--- src/rtl/pmem_arbiter_if.sv ---
// Shared physical-memory bus between I-cache, D-cache and main memory.
// The master side drives requests and memory replies; the slave side is the arbiter.
interface pmem_arbiter_if #(
  parameter int ADDR_WIDTH = 16,
  parameter int LINE_WIDTH = 128
);
  logic                  icache_read;
  logic [ADDR_WIDTH-1:0] icache_address;
  logic [LINE_WIDTH-1:0] icache_rdata;
  logic                  icache_resp;

  logic                  dcache_read;
  logic                  dcache_write;
  logic [ADDR_WIDTH-1:0] dcache_address;
  logic [LINE_WIDTH-1:0] dcache_wdata;
  logic [LINE_WIDTH-1:0] dcache_rdata;
  logic                  dcache_resp;

  logic                  pmem_read;
  logic                  pmem_write;
  logic [ADDR_WIDTH-1:0] pmem_address;
  logic [LINE_WIDTH-1:0] pmem_wdata;
  logic [LINE_WIDTH-1:0] pmem_rdata;
  logic                  pmem_resp;

  modport master (
    output icache_read, icache_address,
    output dcache_read, dcache_write,
    output dcache_address, dcache_wdata,
    output pmem_rdata, pmem_resp,
    input  icache_rdata, icache_resp,
    input  dcache_rdata, dcache_resp,
    input  pmem_read, pmem_write,
    input  pmem_address, pmem_wdata
  );

  modport slave (
    input  icache_read, icache_address,
    input  dcache_read, dcache_write,
    input  dcache_address, dcache_wdata,
    input  pmem_rdata, pmem_resp,
    output icache_rdata, icache_resp,
    output dcache_rdata, dcache_resp,
    output pmem_read, pmem_write,
    output pmem_address, pmem_wdata
  );
endinterface

--- src/rtl/pmem_arbiter.sv ---
// I/D-cache arbiter for one physical-memory port, one grant per line transaction.
// Round-robin by default; define ARB_DCACHE_PRIORITY_EN for fixed D-cache priority.
module pmem_arbiter #(
  parameter int ADDR_WIDTH = 16,
  parameter int LINE_WIDTH = 128
) (
  input logic clk,
  input logic reset,
  pmem_arbiter_if.slave bus
);

  typedef enum logic [1:0] {
    IDLE,
    I_BUSY,
    D_BUSY
  } state_t;

  state_t state_q;
  state_t state_d;

  logic i_req;
  logic d_req;
  logic grant_i;
  logic grant_d;

  logic                  rd_q;
  logic                  wr_q;
  logic [ADDR_WIDTH-1:0] addr_q;
  logic [LINE_WIDTH-1:0] wdata_q;

`ifndef ARB_DCACHE_PRIORITY_EN
  // 0 = I-cache won last, 1 = D-cache won last
  logic last_grant_q;
`endif

  assign i_req = bus.icache_read;
  assign d_req = bus.dcache_read | bus.dcache_write;

  // Pick a winner in IDLE and hold the grant until memory replies
  always_comb begin
    state_d = state_q;
    grant_i = 1'b0;
    grant_d = 1'b0;
    unique case (state_q)
      IDLE: begin
        if (i_req && d_req) begin
`ifdef ARB_DCACHE_PRIORITY_EN
          grant_d = 1'b1;
`else
          grant_d = ~last_grant_q;
          grant_i = last_grant_q;
`endif
        end else begin
          grant_i = i_req;
          grant_d = d_req;
        end
        if (grant_i) begin
          state_d = I_BUSY;
        end else if (grant_d) begin
          state_d = D_BUSY;
        end
      end
      I_BUSY, D_BUSY: begin
        if (bus.pmem_resp) begin
          state_d = IDLE;
        end
      end
      default: state_d = IDLE;
    endcase
  end

  // State register
  always_ff @(posedge clk) begin
    if (reset) begin
      state_q <= IDLE;
    end else begin
      state_q <= state_d;
    end
  end

`ifndef ARB_DCACHE_PRIORITY_EN
  // Remember the last winner so contention alternates
  always_ff @(posedge clk) begin
    if (reset) begin
      last_grant_q <= 1'b0;
    end else if (grant_i) begin
      last_grant_q <= 1'b0;
    end else if (grant_d) begin
      last_grant_q <= 1'b1;
    end
  end
`endif

  // Capture the winner's op, address and data at the grant edge
  always_ff @(posedge clk) begin
    if (reset) begin
      rd_q    <= 1'b0;
      wr_q    <= 1'b0;
      addr_q  <= '0;
      wdata_q <= '0;
    end else if (grant_i) begin
      rd_q   <= 1'b1;
      wr_q   <= 1'b0;
      addr_q <= bus.icache_address;
    end else if (grant_d) begin
      rd_q    <= bus.dcache_read & ~bus.dcache_write;
      wr_q    <= bus.dcache_write;
      addr_q  <= bus.dcache_address;
      wdata_q <= bus.dcache_wdata;
    end else if (state_q != IDLE && bus.pmem_resp) begin
      rd_q <= 1'b0;
      wr_q <= 1'b0;
    end
  end

  assign bus.pmem_read    = rd_q;
  assign bus.pmem_write   = wr_q;
  assign bus.pmem_address = addr_q;
  assign bus.pmem_wdata   = wdata_q;

  assign bus.icache_resp  = (state_q == I_BUSY) & bus.pmem_resp;
  assign bus.dcache_resp  = (state_q == D_BUSY) & bus.pmem_resp;
  assign bus.icache_rdata = bus.pmem_rdata;
  assign bus.dcache_rdata = bus.pmem_rdata;

endmodule
--- src/flat_wrapper.sv ---
// flat-port wrapper written by rule: the top's interface ports become plain ports
module pmem_arbiter_flat 
#(
  parameter int ADDR_WIDTH = 16,
  parameter int LINE_WIDTH = 128
)
  (clk, reset, bus_icache_read, bus_icache_address, bus_dcache_read, bus_dcache_write, bus_dcache_address, bus_dcache_wdata, bus_pmem_rdata, bus_pmem_resp, bus_icache_rdata, bus_icache_resp, bus_dcache_rdata, bus_dcache_resp, bus_pmem_read, bus_pmem_write, bus_pmem_address, bus_pmem_wdata);
  pmem_arbiter_if #(.ADDR_WIDTH(ADDR_WIDTH), .LINE_WIDTH(LINE_WIDTH)) bus_i ();
  input logic clk;
  input logic reset;
  input wire logic [$bits(bus_i.icache_read)-1:0] bus_icache_read;
  input wire logic [$bits(bus_i.icache_address)-1:0] bus_icache_address;
  input wire logic [$bits(bus_i.dcache_read)-1:0] bus_dcache_read;
  input wire logic [$bits(bus_i.dcache_write)-1:0] bus_dcache_write;
  input wire logic [$bits(bus_i.dcache_address)-1:0] bus_dcache_address;
  input wire logic [$bits(bus_i.dcache_wdata)-1:0] bus_dcache_wdata;
  input wire logic [$bits(bus_i.pmem_rdata)-1:0] bus_pmem_rdata;
  input wire logic [$bits(bus_i.pmem_resp)-1:0] bus_pmem_resp;
  output wire logic [$bits(bus_i.icache_rdata)-1:0] bus_icache_rdata;
  output wire logic [$bits(bus_i.icache_resp)-1:0] bus_icache_resp;
  output wire logic [$bits(bus_i.dcache_rdata)-1:0] bus_dcache_rdata;
  output wire logic [$bits(bus_i.dcache_resp)-1:0] bus_dcache_resp;
  output wire logic [$bits(bus_i.pmem_read)-1:0] bus_pmem_read;
  output wire logic [$bits(bus_i.pmem_write)-1:0] bus_pmem_write;
  output wire logic [$bits(bus_i.pmem_address)-1:0] bus_pmem_address;
  output wire logic [$bits(bus_i.pmem_wdata)-1:0] bus_pmem_wdata;
  assign bus_i.icache_read = bus_icache_read;
  assign bus_i.icache_address = bus_icache_address;
  assign bus_i.dcache_read = bus_dcache_read;
  assign bus_i.dcache_write = bus_dcache_write;
  assign bus_i.dcache_address = bus_dcache_address;
  assign bus_i.dcache_wdata = bus_dcache_wdata;
  assign bus_i.pmem_rdata = bus_pmem_rdata;
  assign bus_i.pmem_resp = bus_pmem_resp;
  assign bus_icache_rdata = bus_i.icache_rdata;
  assign bus_icache_resp = bus_i.icache_resp;
  assign bus_dcache_rdata = bus_i.dcache_rdata;
  assign bus_dcache_resp = bus_i.dcache_resp;
  assign bus_pmem_read = bus_i.pmem_read;
  assign bus_pmem_write = bus_i.pmem_write;
  assign bus_pmem_address = bus_i.pmem_address;
  assign bus_pmem_wdata = bus_i.pmem_wdata;
  pmem_arbiter #(.ADDR_WIDTH(ADDR_WIDTH), .LINE_WIDTH(LINE_WIDTH)) u_core (.clk(clk), .reset(reset), .bus(bus_i));
endmodule
--- config.mk ---
export PLATFORM = ihp-sg13g2
export DESIGN_NAME = pmem_arbiter_flat
export DESIGN_NICKNAME = d
export VERILOG_FILES = /design/src/rtl/pmem_arbiter_if.sv /design/src/rtl/pmem_arbiter.sv /design/src/flat_wrapper.sv
export SDC_FILE = /design/constraint.sdc
export NUM_CORES = 1
export LEC_CHECK = 0
export BUFFER_PORTS_ARGS = -buffer_cell sg13g2_buf_1
export CAP_MARGIN = 40
export CORE_AREA = 24 24 213 216
export DETAILED_ROUTE_END_ITERATION = 10
export DIE_AREA = 0 0 237 240
export PLACE_DENSITY = 0.78
export SLEW_MARGIN = 30
export SYNTH_ARGS = -nofsm -noshare
export SYNTH_HDL_FRONTEND = slang
export SYNTH_SLANG_ARGS = --single-unit
--- constraint.sdc ---
create_clock -name clk -period 1.55 [get_ports clk]
set_clock_uncertainty 0.2 [all_clocks]
set_input_delay 0.0775 -clock clk [delete_from_list [all_inputs] [get_ports clk]]
set_output_delay 0.0775 -clock clk [all_outputs]
set_load 0.05 [all_outputs]
--- ihp-sg13g2_excerpts/config.mk ---
# Excerpt of ihp-sg13g2/config.mk
# The design's config.mk overrides what is set with ?=.
export DONT_USE_CELLS += \
sg13g2_lgcp_1 \
sg13g2_sighold \
sg13g2_slgcp_1 \
sg13g2_dfrbp_2
export MIN_ROUTING_LAYER    ?= Metal2
export MAX_ROUTING_LAYER    ?= Metal5
--- ihp-sg13g2_excerpts/tech.lef ---
# Excerpt of ihp-sg13g2/lef/sg13g2_tech.lef
LAYER Metal1
  TYPE ROUTING ;
  DIRECTION HORIZONTAL ;
  PITCH 0.42 ;
  WIDTH 0.16 ;
END Metal1
LAYER Metal2
  TYPE ROUTING ;
  DIRECTION VERTICAL ;
  PITCH 0.48 ;
  WIDTH 0.20 ;
END Metal2
LAYER Metal3
  TYPE ROUTING ;
  DIRECTION HORIZONTAL ;
  PITCH 0.42 ;
  WIDTH 0.20 ;
END Metal3
LAYER Metal4
  TYPE ROUTING ;
  DIRECTION VERTICAL ;
  PITCH 0.48 ;
  WIDTH 0.20 ;
END Metal4
LAYER Metal5
  TYPE ROUTING ;
  DIRECTION HORIZONTAL ;
  PITCH 0.42 ;
  WIDTH 0.20 ;
END Metal5
# Excerpt of ihp-sg13g2/lef/sg13g2_stdcell.lef
SITE CoreSite
  CLASS CORE ;
  SIZE 0.48 BY 3.78 ;
END CoreSite
--- ihp-sg13g2_excerpts/setRC.tcl ---
# Excerpt of ihp-sg13g2/setRC.tcl
# Resistance in kohm and capacitance in pF, per um of wire. Final timing uses extracted values instead.
set_layer_rc -layer Metal2 -resistance 2.53519E-03 -capacitance 1.69121E-04
set_layer_rc -layer Metal3 -resistance 1.54329E-03 -capacitance 1.82832E-04
set_layer_rc -layer Metal4 -resistance 6.31424E-04 -capacitance 1.66454E-04
set_layer_rc -layer Metal5 -resistance 6.84051E-04 -capacitance 8.57431E-05
set_wire_rc -signal -resistance 2.07259E-03 -capacitance 1.73072E-04
set_wire_rc -clock -resistance 2.48603E-03 -capacitance 1.44812E-04
--- ihp-sg13g2_excerpts/cells.lib ---
/* Excerpt of the cell library that the flow read, with its values unchanged. Cells: for some kinds
   of gate, the type with the most instances after synthesis (run 1). It also covers part of the
   worst setup path after synthesis (run 1). Delay tables are given for some arcs of that path, cut
   to the rows and columns near its slews and loads. Where several tables fit an arc's edges, the
   slowest sets its delay; tables that set no delay on this path are left out. The other tables are
   samples, cut to their first index points. Other cells, attributes and tables are omitted. */
/* ihp-sg13g2/lib/sg13g2_stdcell_typ_1p20V_25C.lib */
library (sg13g2_stdcell_typ_1p20V_25C) {
  delay_model : table_lookup;
  capacitive_load_unit (1,pf);
  leakage_power_unit : "1pW";
  time_unit : "1ns";
  voltage_unit : "1V";
  nom_temperature : 25;
  nom_voltage : 1.2;
  operating_conditions (sg13g2_stdcell_typ_1p20V_25C) {
    process : 1;
    temperature : 25;
    voltage : 1.2;
  }
  power_lut_template (POWER_7x7ds1) {
    variable_1 : input_transition_time;
    variable_2 : total_output_net_capacitance;
  }
  lu_table_template (TIMING_DELAY_7x7ds1) {
    variable_1 : input_net_transition;
    variable_2 : total_output_net_capacitance;
  }
  power_lut_template (passive_POWER_7x1ds1) {
    variable_1 : input_transition_time;
  }
  cell (sg13g2_a221oi_1) {
    area : 14.5152;
    pin (Y) {
      direction : "output";
      function : "!((A1*A2)+(B1*B2)+C1)";
      timing () {
        related_pin : "A2";
        timing_sense : negative_unate;
        timing_type : combinational;
        when : "(A1 * B1 * !B2 * !C1)";
        cell_rise (TIMING_DELAY_7x7ds1) {
          index_1 ("0.0186, 0.0966");
          index_2 ("0.001, 0.0234, 0.039");
          values ( \
            "0.118621, 0.318279, 0.455509", \
            "0.148888, 0.349803, 0.48724" \
          );
        }
      }
    }
    pin (A1) {
      direction : "input";
      capacitance : 0.00296655;
    }
    pin (A2) {
      direction : "input";
      capacitance : 0.00300247;
    }
    pin (B1) {
      direction : "input";
      capacitance : 0.00292453;
    }
    pin (B2) {
      direction : "input";
      capacitance : 0.00302059;
    }
    pin (C1) {
      direction : "input";
      capacitance : 0.0028559;
    }
  }
  cell (sg13g2_buf_1) {
    area : 7.2576;
    cell_leakage_power : 110.317;
    pin (X) {
      direction : "output";
      function : "A";
      internal_power () {
        related_pin : "A";
        rise_power (POWER_7x7ds1) {
          index_1 ("0.0186, 0.0966");
          index_2 ("0.001, 0.0234");
          values ( \
            "0.00571442, 0.00612442", \
            "0.00544305, 0.00577911" \
          );
        }
      }
    }
    pin (A) {
      direction : "input";
      capacitance : 0.00226339;
    }
  }
  cell (sg13g2_buf_4) {
    area : 14.5152;
    pin (X) {
      direction : "output";
      function : "A";
      timing () {
        related_pin : "A";
        timing_sense : positive_unate;
        timing_type : combinational;
        cell_fall (TIMING_DELAY_7x7ds1) {
          index_1 ("0.0186, 0.0966, 0.174");
          index_2 ("0.001, 0.0936");
          values ( \
            "0.0624446, 0.126646", \
            "0.0998451, 0.165055", \
            "0.124525, 0.191821" \
          );
        }
      }
    }
    pin (A) {
      direction : "input";
      capacitance : 0.00370215;
    }
  }
  cell (sg13g2_buf_8) {
    area : 23.5872;
    pin (X) {
      direction : "output";
      function : "A";
      timing () {
        related_pin : "A";
        timing_sense : positive_unate;
        timing_type : combinational;
        cell_fall (TIMING_DELAY_7x7ds1) {
          index_1 ("0.0186, 0.0966");
          index_2 ("0.001, 0.1872, 0.312");
          values ( \
            "0.0630408, 0.128584, 0.164302", \
            "0.100198, 0.166951, 0.202729" \
          );
        }
      }
    }
    pin (A) {
      direction : "input";
      capacitance : 0.00856578;
    }
  }
  cell (sg13g2_dfrbpq_1) {
    area : 48.9888;
    cell_leakage_power : 510.516;
    pin (Q) {
      direction : "output";
      function : "IQ";
      timing () {
        related_pin : "CLK";
        timing_sense : non_unate;
        timing_type : rising_edge;
        cell_fall (TIMING_DELAY_7x7ds1) {
          index_1 ("0.0186, 0.0966");
          index_2 ("0.001, 0.0234");
          values ( \
            "0.154285, 0.209118", \
            "0.191894, 0.246853" \
          );
        }
      }
    }
    pin (CLK) {
      direction : "input";
      capacitance : 0.00276968;
      internal_power () {
        rise_power (passive_POWER_7x1ds1) {
          index_1 ("0.0186, 0.0966, 0.174");
          values ( \
            "0.0110468, 0.0106605, 0.0106869" \
          );
        }
      }
    }
    pin (D) {
      direction : "input";
      capacitance : 0.00141962;
    }
    pin (RESET_B) {
      direction : "input";
      capacitance : 0.00508666;
    }
    ff (IQ,IQN) {
      clear : "RESET_B'";
      clocked_on : "CLK";
      next_state : "D";
    }
  }
  cell (sg13g2_nand2_1) {
    area : 7.2576;
    cell_leakage_power : 81.2456;
    pin (Y) {
      direction : "output";
      function : "!(A*B)";
    }
    pin (A) {
      direction : "input";
      capacitance : 0.00288593;
    }
    pin (B) {
      direction : "input";
      capacitance : 0.00297812;
    }
  }
  cell (sg13g2_or2_1) {
    area : 9.072;
    pin (X) {
      direction : "output";
      function : "(A+B)";
      timing () {
        related_pin : "A";
        timing_sense : positive_unate;
        timing_type : combinational;
        cell_fall (TIMING_DELAY_7x7ds1) {
          index_1 ("0.0186, 0.0966");
          index_2 ("0.001, 0.0234");
          values ( \
            "0.0927283, 0.157376", \
            "0.122088, 0.187558" \
          );
        }
      }
    }
    pin (A) {
      direction : "input";
      capacitance : 0.00246875;
    }
    pin (B) {
      direction : "input";
      capacitance : 0.00229712;
    }
  }
  cell (sg13g2_or3_1) {
    area : 12.7008;
    pin (X) {
      direction : "output";
      function : "(A+B+C)";
      timing () {
        related_pin : "B";
        timing_sense : positive_unate;
        timing_type : combinational;
        cell_fall (TIMING_DELAY_7x7ds1) {
          index_1 ("0.0186, 0.0966");
          index_2 ("0.001, 0.0234");
          values ( \
            "0.128107, 0.203094", \
            "0.156272, 0.231527" \
          );
        }
      }
    }
    pin (A) {
      direction : "input";
      capacitance : 0.00259423;
    }
    pin (B) {
      direction : "input";
      capacitance : 0.00252763;
    }
    pin (C) {
      direction : "input";
      capacitance : 0.00240308;
    }
  }
}
### Word-level counts from Yosys, hierarchy flattened

Index checks and enable logic that the tools add are counted.

| word-level totals | value |
|---|---|
| bits in latches | 0 |
| output and inout bits | 404 |
| register bits after elaboration | 149 |
| memories kept | 0 |
| word-level logic and storage cells | 44 |
| memory bits (read-only) | 0 |
| bits of input ports | 294 |
| bits in writable memories | 0 |

| operators by class | value |
|---|---|
| mux-type cells | 16 |
| magnitude comparators | 0 |
| multiply operators | 0 |
| equality and inequality tests | 4 |
| add/sub/neg operators | 0 |
| divide/modulo/power cells | 0 |
| bitwise operators | 7 |
| reductions and logical operators | 11 |
| shift operators | 0 |

Operator list:

| kind | count |
|---|---|
| 16-bit two-way mux | 2 |
| 1-bit two-way mux | 10 |
| 2-bit two-way mux | 3 |
| 2-bit nonzero test | 3 |
| 2-bit case mux with 2 select lines | 1 |
| 2-bit AND reduction | 2 |
| 2-bit OR reduction | 2 |
| 1-bit AND | 3 |
| 3-bit by 1-bit != test with 1-bit output (second input constant) | 1 |
| 1-bit NOT | 3 |
| 3-bit nonzero test | 1 |
| 2-bit by 1-bit equality test with 1-bit output (second input constant) | 1 |
| 2-bit equality test (second input constant) | 1 |
| 1-bit logical AND | 2 |
| 2-bit zero test | 1 |
| 2-bit != test (second input constant) | 1 |
| 1-bit OR | 1 |

### Logic depth before layout (Yosys ltp)

Gate-level depths: netlist (run 1).

| logic depth | value |
|---|---|
| depth in word-level cells | 7 |
| gate-level depth with buffers | 9 |
| mapped depth without buffers | 4 |

### Worst setup path before layout (run 1)

Ideal clock, no wire load.

| path | value |
|---|---|
| kind | register to register |
| start | register u_core.state_q[1] |
| end | register u_core.last_grant_q |
| setup slack | 0.277 ns |
| data arrival time | 0.935 ns |
| cell stages (with the launch flop) | 9 |
| path buffers | 5 |
| cell sequence | dfrbpq_1 buf_8 or2_1 buf_4 or3_1 buf_4 buf_16 buf_8 a221oi_1 |

| on the way | value |
|---|---|
| word-level cells in the longest chain between the ends | 3 |
| elaborated cells on any way between the ends | 4 |
| those cells by class | mux (2); reduce/logical (2) |

RTL lines:

| what | line | RTL |
|---|---|---|
| from (decl) | pmem_arbiter.sv:18 | `state_t state_q;` |
| from (signal assigned) | pmem_arbiter.sv:77 | `state_q <= state_d;` |
| 2-bit zero test * | pmem_arbiter.sv:44 | `unique case (state_q)` |
| 1-bit two-way mux | pmem_arbiter.sv:44 |  |
| 2-bit OR reduction (no line) | - |  |
| to (signal assigned) | pmem_arbiter.sv:85 | `last_grant_q <= 1'b0;` |
| to (signal assigned) | pmem_arbiter.sv:87 | `last_grant_q <= 1'b0;` |
| to (signal assigned) | pmem_arbiter.sv:89 | `last_grant_q <= 1'b1;` |
| to (decl) | pmem_arbiter.sv:33 | `logic last_grant_q;` |

Mark *: on every way between the ends. The rest lies on a longest branch, timed or not.
A chain may end at the register's enable or synchronous reset.

### Final worst setup path (run 1)

| path | value |
|---|---|
| start | register u_core.state_q[0] |
| end | register u_core.wdata_q[5] (netlist: u_core.bus.pmem_wdata[5]) |

| on the way | value |
|---|---|
| word-level cells in the longest chain between the ends | 4 |
| elaborated cells on any way between the ends | 5 |
| those cells by class | mux (2); bitwise (1); reduce/logical (2) |

RTL lines:

| what | line | RTL |
|---|---|---|
| 2-bit zero test * | pmem_arbiter.sv:44 |  |
| 1-bit two-way mux | pmem_arbiter.sv:44 |  |
| 1-bit NOT (no line) | - |  |
| 2-bit AND reduction (no line) * | - |  |
| to (signal assigned) | pmem_arbiter.sv:109 | `wdata_q <= bus.dcache_wdata;` |
| to (decl) | pmem_arbiter.sv:29 | `logic [LINE_WIDTH-1:0] wdata_q;` |

Marked as above.

### The excerpt's cells in the synthesized netlist (run 1)

Cells by type:

| cell | count | area of all instances (sq um) |
|---|---|---|
| buf_1 | 275 | 1995.8 |
| nand2_1 | 272 | 1974.1 |
| dfrbpq_1 | 149 | 7299.3 |
| a221oi_1 | 17 | 246.8 |
| buf_8 | 14 | 330.2 |
| buf_4 | 13 | 188.7 |
| or2_1 | 2 | 18.1 |
| or3_1 | 1 | 12.7 |
| types not in the excerpt (16) | 199 | 1851.8 |
| all cells | 942 | 13917.6 |

### Worst setup path after synthesis (run 1), arc by arc

Ideal clock, no wire load.

| launch | value |
|---|---|
| kind | register to register |
| launch clock arrival | 0.0000 ns |

Arcs:

| cell | pins | edges | input slew (ns) | output load (pF) | arc delay (ns) |
|---|---|---|---|---|---|
| dfrbpq_1 | CLK to Q | rise to fall | 0.0000 | 0.0084 | 0.1635 |
| buf_8 | A to X | fall to fall | 0.0358 | 0.0237 | 0.0792 |
| or2_1 | A to X | fall to fall | 0.0250 | 0.0036 | 0.1025 |
| buf_4 | A to X | fall to fall | 0.0301 | 0.0172 | 0.0792 |
| or3_1 | B to X | fall to fall | 0.0285 | 0.0036 | 0.1402 |
| buf_4 | A to X | fall to fall | 0.0361 | 0.0278 | 0.0895 |
| buf_16 | A to X | fall to fall | 0.0364 | 0.0452 | 0.0794 |
| buf_8 | A to X | fall to fall | 0.0250 | 0.0287 | 0.0758 |
| a221oi_1 | A2 to Y | fall to rise | 0.0265 | 0.0014 | 0.1253 |

| end of the path | value |
|---|---|
| data arrival time | 0.9347 ns |
| data required time | 1.2116 ns |
| setup slack | 0.2769 ns |

==> results of run 1 <==
## sequential cells by signal, indices dropped and copies added (netlist names)
| name | cells |
|---|---|
| u_core.bus.pmem_write | 1 |
| u_core.bus.pmem_wdata | 128 |
| u_core.bus.pmem_address | 16 |
| u_core.last_grant_q | 1 |
| u_core.state_q | 2 |
| u_core.bus.pmem_read | 1 |
## report_power, final
group	total [mW]	internal, mW	switching [mW]
Clock	4.52	3.08	1.44
Combinational	3.24	0.958	2.28
Sequential	5.88	5.73	0.155
## logic make-up (layout without fill, tap and decap cells)
group | after synthesis | after routing | synth area share, %
compound gates | 169 | 169 | 11.9
buf+inv | 333 | 782 | 20.1
flops | 149 | 149 | 52.4
mux | 1 | 1 | 0.130
other cells | 1 | 149 | 0.0521
simple gates | 289 | 289 | 15.4
## worst paths after layout
kind | start | endpoint | slack (ns)
worst max-delay path | u_core.state_q[0] | u_core.bus.pmem_wdata[5] | -0.07
worst min register to register | u_core.bus.pmem_wdata[93] | u_core.bus.pmem_wdata[93] | 0.10
worst min-delay path | bus_dcache_wdata[69] | u_core.bus.pmem_wdata[69] | 0.06
worst max register to register | u_core.state_q[0] | u_core.bus.pmem_wdata[5] | -0.07
## final cells by class
cell class,instances,area [µm²],share of cell area (%)
Inverter,21,114,0.523
Timing Repair Buffer,701,7980,36.5
Tie cell,149,1080,4.95
Clock buffer,49,1500,6.88
Sequential cell,149,7300,33.4
Clock inverter,11,59.9,0.274
Multi-Input combinational cell,459,3820,17.5
## layer usage
| metal | share of wire, % | GRT usage, % | vias to the layer above |
|---|---|---|---|
| Metal1 | - | - | 3944 |
| Metal2 | 48 | 30.7 | 4453 |
| Metal3 | 42 | 19.6 | 681 |
| Metal4 | 8.8 | 1.63 | 37 |
| Metal5 | 0.94 | 0.678 | - |
## cell usage in the layout (no fill, tap or decap), types with 16 or more instances in the layout
master	instances
sg13g2_tiehi	149
sg13g2_a221oi_1	17
sg13g2_dlygate4sd3_1	295
sg13g2_inv_1	32
sg13g2_a22oi_1	18
sg13g2_a21oi_1	130
sg13g2_dfrbpq_1	149
sg13g2_buf_8	42
sg13g2_nand2_1	272
sg13g2_buf_16	16
sg13g2_buf_1	378
## through the flow
step           power, mW  TNS (ns)  worst slack [ns]  hold slack (ns)  cells
3_5_place_dp        7.86         0            0.0504          -0.0447   1183
4_1_cts             13.2         0            0.0210           -0.273   1492
3_3_place_gp        7.82         0             0.109          -0.0447   1183
6_report            13.6   -0.0816           -0.0659           0.0577   1539
5_1_grt             14.0    -0.447            -0.116           0.0374   1539
2_1_floorplan       8.02         0             0.277          -0.0167   1090
## critical path, delay by kind of cell, from the launching register on
| kind | cells | cell delay, ns |
|---|---|---|
| flip-flops | 1 | 0.20 |
| AO/OA/AOI/OAI | 1 | 0.18 |
| buffers and inverters | 4 | 0.47 |
| AND/OR/NAND/NOR | 3 | 0.40 |
## repair_timing
item / 4_1_cts / 5_1_grt
hold endpoints to repair: 405 / 76
hold buffers: 249 / 46
setup endpoints to repair: 0 / 36
setup buffers: 0 / 1
gates resized for setup: 0 / 13
==> results.md, run 1 <==
* outcome: finished with violations
* violations in the final reports: max-fanout violations, negative setup slack
* Antenna Diode Count: 0
* maximum frequency from static timing analysis: 619 MHz
* slew at the pin with the worst max-slew slack: 0.538 ns
* detail-routed via count per cell: 5.92
* worst hold path stage count: 4
* power per cell area: 624 mW/mm²
* standard-cell rows: 50
* instance area after placement: 0.0154 mm²
* top-area cell type share of the netlist area: 52.4%
* Horiz. Die Dim: 237 µm
* Synth Area per Inst: 14.8 µm²
* CP max stage cell: sg13g2_dfrbpq_1
* deepest clock path buffer count: 3
* Die Height: 240 µm
* Static Leakage: 1090 nW
* GRT Total Usage: 12.9%
* Final GP Congestion: 0.651
* Metal4 layer wire length in the routed design: 5520 µm
* clock-pin transition on the worst setup and hold timing paths: 0.03 ns
* Filler cells: 1628
* signal arrival time at the worst endpoint: 1.62 ns
* number of detailed-routing iterations run before antenna repair: 5
* Core Box Area: 0.0357 mm²
* final cell utilization of the core: 61.3%
* leading area contributor after synthesis: sg13g2_dfrbpq_1
* normalized max-slew margin: 78.5%
* maximum number of pins on one net before global-route repair: 17
* effective utilization at floorplan: 39.0%
* cell chain of the critical path: or2_1 > nor3_2 > buf_8 > buf_8 > buf_2 > buf_4 > nand2_1 > a21oi_1
* Post-synth top cells: sg13g2_buf_1, sg13g2_nand2_1, sg13g2_dfrbpq_1
* antenna violation net count after detailed routing: 0
* fin. max-slew vios: 0
* initial antenna violation count: 0
* Metal3 layer wire length in the routed design: 26400 µm
* post-layout minimum cycle time: 1.62 ns
* register bit count reported by yosys: 149
* sequential cell area fraction in the yosys report: 52.4%
* die outline area: 0.0569 mm²
* type of the tightest min-delay check: in -> reg
* growth of design area from synthesis to finish: 57.1%
* clock insertion delay at the later pin of the skew report: 0.36 ns
* Synth Instances: 942
* Vias: 9115
* CTS tree: built
* top area cells in the synthesized netlist: sg13g2_dfrbpq_1, sg13g2_buf_1, sg13g2_nand2_1
* Post-route DRC: 0
* port bufs: 313
* Final Cycle Share: 104%
* nature of the critical path endpoint: flip-flop
* Final Instance Area: 0.0219 mm²
* Worst Path Required: 1.56 ns
* count of warnings emitted by yosys: 1
* Max FO, Critical Path: 8
* most common flop cell mapped by yosys: sg13g2_dfrbpq_1
* DRT Metal2 WL: 30000 µm
* number of tap cells inserted: 0
* cell with the most instances on the worst path: sg13g2_buf_8
* wire length of the first global-routing pass: 78700 µm
* stage delay of the slowest cell on the critical path: 0.20 ns
* netlist area before placement: 0.0139 mm²
* worst setup path category: reg -> reg
* number of hold-slack violations in the final timing report: 0
* root buffer cell: sg13g2_buf_8
* Critical Path Start Type: flip-flop
* setup repair after global routing missed its margin: yes
* dominant cell by count in the synthesized netlist: sg13g2_buf_1
* Clock Sink Count: 149
* H-tree depth: 5
* overflow left after global routing: 0
* HPWL after DPL: 36600 µm
* total of endpoints with negative setup slack in the final report: 2
* Routed wire per std cell: 40.6 µm
* PnR worst setup slack: -0.0659 ns
* share of final-layout standard cells stronger than drive strength 1: 5.26%
* via count of the first global-routing pass: 8653
* R2R cell count: 8
* number of buffers created by CTS: 49
* First DRT Iteration DRCs: 943
* overall routed net length: 62500 µm
* max-cap check violation count: 0
* largest vdd supply drop: 8.38 mV
* pins over their fanout limit: 1
* Distinct cells, synth: 24
* number of nets in the finished design: 1824
* ports placed on the boundary: 698
(Power assumes the default switching activity.)
==> run 2, diff against run 1 <==
==> constraint.sdc (replaced) <==
create_clock -name clk -period 1.8 [get_ports clk]
set_clock_uncertainty 0.2 [all_clocks]
set_input_delay 0.09 -clock clk [delete_from_list [all_inputs] [get_ports clk]]
set_output_delay 0.09 -clock clk [all_outputs]
set_load 0.05 [all_outputs]
==> results.md, run 2 (synthesis results as in run 1) <==
* outcome: finished with violations, unchanged
* violations in the final reports: negative hold slack, max-fanout violations, was max-fanout violations, negative setup slack
* clock-pin transition on the worst setup and hold timing paths: 0.03 ns, about the same
* Final Cycle Share: 100%
* fin. max-slew vios: 0, unchanged
* Worst Path Required: 1.85 ns, was 1.56 ns
* Metal3 layer wire length in the routed design: 26400 µm, about the same
* signal arrival time at the worst endpoint: 1.85 ns, was 1.62 ns
* overall routed net length: 63100 µm, was 62500 µm
* Critical Path Start Type: input port, was flip-flop
* PnR Total Power: 11.7 mW, was 13.6 mW
* final cell utilization of the core: 61.1%, was 61.3%
* instance area after placement: 0.0153 mm², was 0.0154 mm²
* type of the tightest min-delay check: in -> out, was in -> reg
* overflow left after global routing: 0, unchanged
* share of final-layout standard cells stronger than drive strength 1: 4.41%, was 5.26%
* Static Leakage: 1090 nW, about the same
* port bufs: 313, unchanged
* leading cell type in the layout, fill and taps excluded: sg13g2_buf_1, unchanged
* total of endpoints with negative setup slack in the final report: 0, was 2
* nature of the critical path endpoint: flip-flop, unchanged
* maximum frequency from static timing analysis: 556 MHz
* Vias: 9330, was 9115
* ports placed on the boundary: 698, unchanged
* wire length of the first global-routing pass: 77600 µm, was 78700 µm
* CTS tree: built, unchanged
* number of tap cells inserted: 0, unchanged
* die outline area: 0.0569 mm², unchanged
* normalized max-slew margin: 78.0%, was 78.5%
* slew at the pin with the worst max-slew slack: 0.553 ns, was 0.538 ns
* pins over their fanout limit: 1, unchanged
* Clock Sink Count: 149, unchanged
* largest vdd supply drop: 9.25 mV, was 8.38 mV
* Metal4 layer wire length in the routed design: 5370 µm, was 5520 µm
* HPWL after DPL: 36400 µm, was 36600 µm
* number of flip-flops under the largest register name: 128, unchanged
* most used cells in the layout excluding fill and tap cells: sg13g2_buf_1, sg13g2_dlygate4sd3_1, sg13g2_nand2_1, unchanged
* number of buffers created by CTS: 49, unchanged
* GRT Total Usage: 12.6%, was 12.9%
* initial antenna violation count: 0, unchanged
* power per cell area: 538 mW/mm², was 624 mW/mm²
* minimum setup slack among reg-to-reg paths: 0.04 ns, was -0.07 ns
* top layer used by detailed routing: Metal5, unchanged
* Final Instance Area: 0.0218 mm², was 0.0219 mm²
* First DRT Iteration DRCs: 1035, was 943
* Final GP Congestion: 0.660, was 0.651
* hold slack: -0.0145 ns, was 0.0577 ns
* Post-route DRC: 0, unchanged
* post-layout minimum cycle time: 1.80 ns
* PnR worst setup slack: 0.000778 ns, was -0.0659 ns
* root buffer cell: sg13g2_buf_8, unchanged
* Filler cells: 1637, was 1628
* DRT Metal2 WL: 30500 µm, was 30000 µm
* Horiz. Die Dim: 237 µm, unchanged
* Core Box Area: 0.0357 mm², unchanged
* worst setup path category: in -> reg, was reg -> reg
* DP Worst Slack: 0.207 ns, was 0.0504 ns
* standard-cell rows: 50, unchanged
* number of nets in the finished design: 1826, was 1824
* Antenna Diode Count: 0, unchanged
* Max FO, Critical Path: 8, unchanged
* Die Height: 240 µm, unchanged
* via count of the first global-routing pass: 8651, was 8653
* deepest clock path buffer count: 3, unchanged
* number of hold-slack violations in the final timing report: 2, was 0
* max-cap check violation count: 0, unchanged
* antenna violation net count after detailed routing: 0, unchanged
* growth of design area from synthesis to finish: 56.5%, was 57.1%
* number of detailed-routing iterations run before antenna repair: 5, unchanged
* clock insertion delay at the later pin of the skew report: 0.36 ns, about the same
* effective utilization at floorplan: 39.0%, unchanged
* H-tree depth: 5, unchanged
* Routed wire per std cell: 40.9 µm, was 40.6 µm
* maximum number of pins on one net before global-route repair: 17, unchanged
* detail-routed via count per cell: 6.05, was 5.92
run 2: cell count changes in the layout (fill, tap and decap cells not counted), sizes merged:
cell	previous run	this run
dlygate4sd3	295	302
buf	455	450
run 2: layout make-up:
cell class,instances,area (µm²),share of cell area [%]
Timing Repair Buffer,703,7900,36.3
Clock inverter,11,59.9,0.275
Sequential cell,149,7300,33.5
Multi-Input combinational cell,459,3820,17.6
Inverter,21,114,0.525
Tie cell,149,1080,4.97
Clock buffer,49,1500,6.91
run 2: path summary, 6_finish.rpt:
check	end	from	cells after the start
min reg2reg	u_core.bus.pmem_wdata[77]	u_core.bus.pmem_wdata[77]	2
min	bus_icache_rdata[92]	bus_pmem_rdata[92]	0
max reg2reg	u_core.bus.pmem_address[13]	u_core.state_q[0]	7
max	u_core.bus.pmem_address[13]	bus_dcache_write	8
run 2: critical path, cell delays in order:
cell and delay [ns]:
sg13g2_dlygate4sd3_1 0.36, sg13g2_buf_1 0.12, sg13g2_nor2_2 0.09, sg13g2_o21ai_1 0.18, sg13g2_nor2_2 0.13, sg13g2_buf_1 0.19
sg13g2_a221oi_1 0.23, sg13g2_dlygate4sd3_1 0.45
run 2: metrics by stage:
stage	setup TNS (ns)	cells
floorplan	0	1090
global placement	0	1176
detailed placement	0	1178
CTS	0	1486
global route	-0.0340	1541
finish	0	1541
run 2: timing repair:
item                       CTS  global route
resized for setup            0             8
setup buffers                0             1
hold buffers               248            54
setup endpoints to repair    0             9
hold endpoints to repair   399            93
run 2: report_power, final:
group	internal (mW)	switching (mW)
clock network	2.65	1.26
registers	4.93	0.137
logic	0.788	1.95
total	8.37	3.35
run 2: metal layers:
layer / vias to the layer above / global-route usage (%)
Metal4: 49 / 1.98
Metal3: 762 / 19.2
Metal1: 3931 / -
Metal5: - / 0.862
Metal2: 4588 / 29.6
==> run 3, diff against run 2 <==
--- a/config.mk
+++ b/config.mk
@@ -7,10 +7,10 @@
 export LEC_CHECK = 0
 export BUFFER_PORTS_ARGS = -buffer_cell sg13g2_buf_1
 export CAP_MARGIN = 40
-export CORE_AREA = 24 24 213 216
+export CORE_AREA = 24 24 212 215
 export DETAILED_ROUTE_END_ITERATION = 10
-export DIE_AREA = 0 0 237 240
-export PLACE_DENSITY = 0.78
+export DIE_AREA = 0 0 236 239
+export PLACE_DENSITY = 0.79
 export SLEW_MARGIN = 30
 export SYNTH_ARGS = -nofsm -noshare
 export SYNTH_HDL_FRONTEND = slang
==> constraint.sdc (replaced) <==
create_clock -name clk -period 2.1 [get_ports clk]
set_clock_uncertainty 0.2 [all_clocks]
set_input_delay 0.105 -clock clk [delete_from_list [all_inputs] [get_ports clk]]
set_output_delay 0.105 -clock clk [all_outputs]
set_load 0.05 [all_outputs]
==> results.md, run 3 (synthesis results as in run 1) <==
* antenna violation net count after detailed routing: 0, unchanged
* normalized max-slew margin: 85.6%, was 78.0%
* Max FO, Critical Path: 8, unchanged
* wire length of the first global-routing pass: 71600 µm, was 77600 µm
* stage delay of the slowest cell on the critical path: 0.40 ns, was 0.45 ns
* max-cap check violation count: 0, unchanged
* via count of the first global-routing pass: 8407, was 8651
* port bufs: 313, unchanged
* Reg-to-Reg End: u_core.bus.pmem_address[10], was u_core.bus.pmem_address[13]
* crit-path leading delay family: buffers and inverters, unchanged
* Horiz. Die Dim: 236 µm, was 237 µm
* Die Height: 239 µm, was 240 µm
* number of nets in the finished design: 1709, was 1826
* standard-cell rows: 49, was 50
* clock insertion delay at the later pin of the skew report: 0.36 ns, about the same
* die outline area: 0.0564 mm², was 0.0569 mm²
* R2R cell count: 7, unchanged
* most used cells in the layout excluding fill and tap cells: sg13g2_buf_1, sg13g2_nand2_1, sg13g2_dlygate4sd3_1, was sg13g2_buf_1, sg13g2_dlygate4sd3_1, sg13g2_nand2_1
* GRT Total Usage: 11.6%, was 12.6%
* largest vdd supply drop: 10.8 mV, was 9.25 mV
* Static Leakage: 1110 nW, was 1090 nW
* maximum number of pins on one net before global-route repair: 17, unchanged
* instance area after placement: 0.0152 mm², was 0.0153 mm²
* PnR Total Power: 9.41 mW, was 11.7 mW
* CP max stage cell: sg13g2_dlygate4sd3_1, unchanged
* number of hold-slack violations in the final timing report: 0, was 2
* leading cell type in the layout, fill and taps excluded: sg13g2_buf_1, unchanged
* signal arrival time at the worst endpoint: 2.02 ns, was 1.85 ns
* HPWL after DPL: 36500 µm, was 36400 µm
* worst hold path stage count: 0, unchanged
* nature of the critical path endpoint: flip-flop, unchanged
* detail-routed via count per cell: 5.74, was 6.05
* Worst Path Buf+Inv: 3, was 4
* share of final-layout standard cells stronger than drive strength 1: 4.35%, was 4.41%
* number of detailed-routing iterations run before antenna repair: 5, unchanged
* Critical Path Start Type: flip-flop, was input port
* deepest clock path buffer count: 3, unchanged
* overflow left after global routing: 0, unchanged
* Final Instance Area: 0.0199 mm², was 0.0218 mm²
* Fin Setup TNS: 0 ns, unchanged
* cell with the most instances on the worst path: sg13g2_buf_1
* pins over their fanout limit: 1, unchanged
* post-layout minimum cycle time: 1.97 ns
* effective utilization at floorplan: 40.0%, was 39.0%
* Vias: 8179, was 9330
* total of endpoints with negative setup slack in the final report: 0, unchanged
* start point of the worst hold path: bus_pmem_rdata[33], was bus_pmem_rdata[92]
* final cell utilization of the core: 57.2%, was 61.1%
* overall routed net length: 51500 µm, was 63100 µm
* Final Cycle Share: 93.8%
* Routed wire per std cell: 36.2 µm, was 40.9 µm
* cell chain of the critical path: or2_1 > nor3_2 > buf_1 > buf_1 > a22oi_1 > a221oi_1 > dlygate4sd3_1, was dlygate4sd3_1 > buf_1 > nor2_2 > o21ai_1 > nor2_2 > buf_1 > a221oi_1 > dlygate4sd3_1
* outcome: finished with violations, unchanged
* ports placed on the boundary: 698, unchanged
* First DRT Iteration DRCs: 584, was 1035
* minimum setup slack among reg-to-reg paths: 0.13 ns, was 0.04 ns
* root buffer cell: sg13g2_buf_8, unchanged
* Worst Path Required: 2.16 ns, was 1.85 ns
* maximum frequency from static timing analysis: 508 MHz
* Core Box Area: 0.0348 mm², was 0.0357 mm²
* endpoint with the worst hold slack: bus_icache_rdata[33], was bus_icache_rdata[92]
* number of buffers created by CTS: 49, unchanged
* number of flip-flops under the largest register name: 128, unchanged
* number of tap cells inserted: 0, unchanged
* Clock Sink Count: 149, unchanged
* fin. max-slew vios: 0, unchanged
* Final GP Congestion: 0.630, was 0.660
* worst setup path category: reg -> reg, was in -> reg
* Antenna Diode Count: 0, unchanged
* initial antenna violation count: 0, unchanged
* CTS tree: built, unchanged
* startpoint of the lowest-slack register-to-register path: u_core.state_q[1], was u_core.state_q[0]
* slew at the pin with the worst max-slew slack: 0.361 ns, was 0.553 ns
* H-tree depth: 5, unchanged
* setup repair after global routing missed its margin: no
* power per cell area: 474 mW/mm², was 538 mW/mm²
* violations in the final reports: max-fanout violations, was negative hold slack, max-fanout violations
* Post-route DRC: 0, unchanged
* growth of design area from synthesis to finish: 42.8%, was 56.5%
* type of the tightest min-delay check: in -> out, unchanged
* clock-pin transition on the worst setup and hold timing paths: 0.03 ns, about the same
==> run 3: cell type report <==
class	instances	area [µm²]
Fill cell	1709	14900
Clock inverter	11	59.9
Clock buffer	49	1500
Tie cell	149	1080
Multi-Input combinational cell	459	3820
Sequential cell	149	7300
Inverter	21	114
Timing Repair Buffer	586	5990
==> run 3: worst max-delay path by stage <==
| stage | startpoint | to | slack [ns] | depth (start not counted) |
|---|---|---|---|---|
| finish | u_core.state_q[1] | u_core.bus.pmem_address[10] | 0.13 | 7 |
| global route | u_core.state_q[1] | u_core.bus.pmem_address[10] | 0.03 | 7 |
| CTS | u_core.state_q[1] | u_core.bus.pmem_address[13] | 0.09 | 7 |
| detailed placement | u_core.state_q[1] | u_core.bus.pmem_wdata[36] | 0.43 | 6 |
| global placement | bus_dcache_write | u_core.bus.pmem_wdata[61] | 0.50 | 7 |
| floorplan | u_core.state_q[1] | u_core.last_grant_q | 0.83 | 8 |
==> run 3: metal layers <==
layer / up-vias / global-route usage [%] / part of all wire (%) / wire length [µm]
Metal1: 3707 / - / - / -
Metal3: 474 / 18.6 / 45 / 23200
Metal2: 3957 / 26.0 / 46 / 23700
Metal5: - / 0.939 / 2.2 / 1160
Metal4: 41 / 1.54 / 6.7 / 3450
==> run 3: power by group <==
part | internal, mW | switching, mW | total (mW)
Sequential | 4.23 | 0.107 | 4.33
Clock | 2.27 | 1.05 | 3.33
Combinational | 0.593 | 1.16 | 1.75
Total | 7.09 | 2.32 | 9.41
==> run 3: what timing repair did <==
| action | 4_1_cts | 5_1_grt |
|---|---|---|
| setup endpoints to repair | 0 | 18 |
| setup buffers | 0 | 1 |
| endpoints found under the hold margin | 149 | 0 |
| gates resized for setup | 0 | 1 |
| hold buffers | 187 | 0 |
==> run 3: metrics by stage <==
step | setup WS (ns) | instances | hold slack (ns)
3_5_place_dp | 0.428 | 1176 | 0.0103
6_report | 0.130 | 1424 | 0.0101
4_1_cts | 0.0927 | 1423 | 0.0103
2_1_floorplan | 0.827 | 1090 | 0.0108
5_1_grt | 0.0278 | 1424 | 0.0105
3_3_place_gp | 0.499 | 1176 | 0.0103
==> run 3: worst register-to-register path: stages (launching register included) <==
cell and delay, ns:
sg13g2_dfrbpq_1 0.23, sg13g2_or2_1 0.19, sg13g2_nor3_2 0.14, sg13g2_buf_1 0.20
sg13g2_buf_1 0.20, sg13g2_a22oi_1 0.12, sg13g2_a221oi_1 0.16, sg13g2_dlygate4sd3_1 0.40
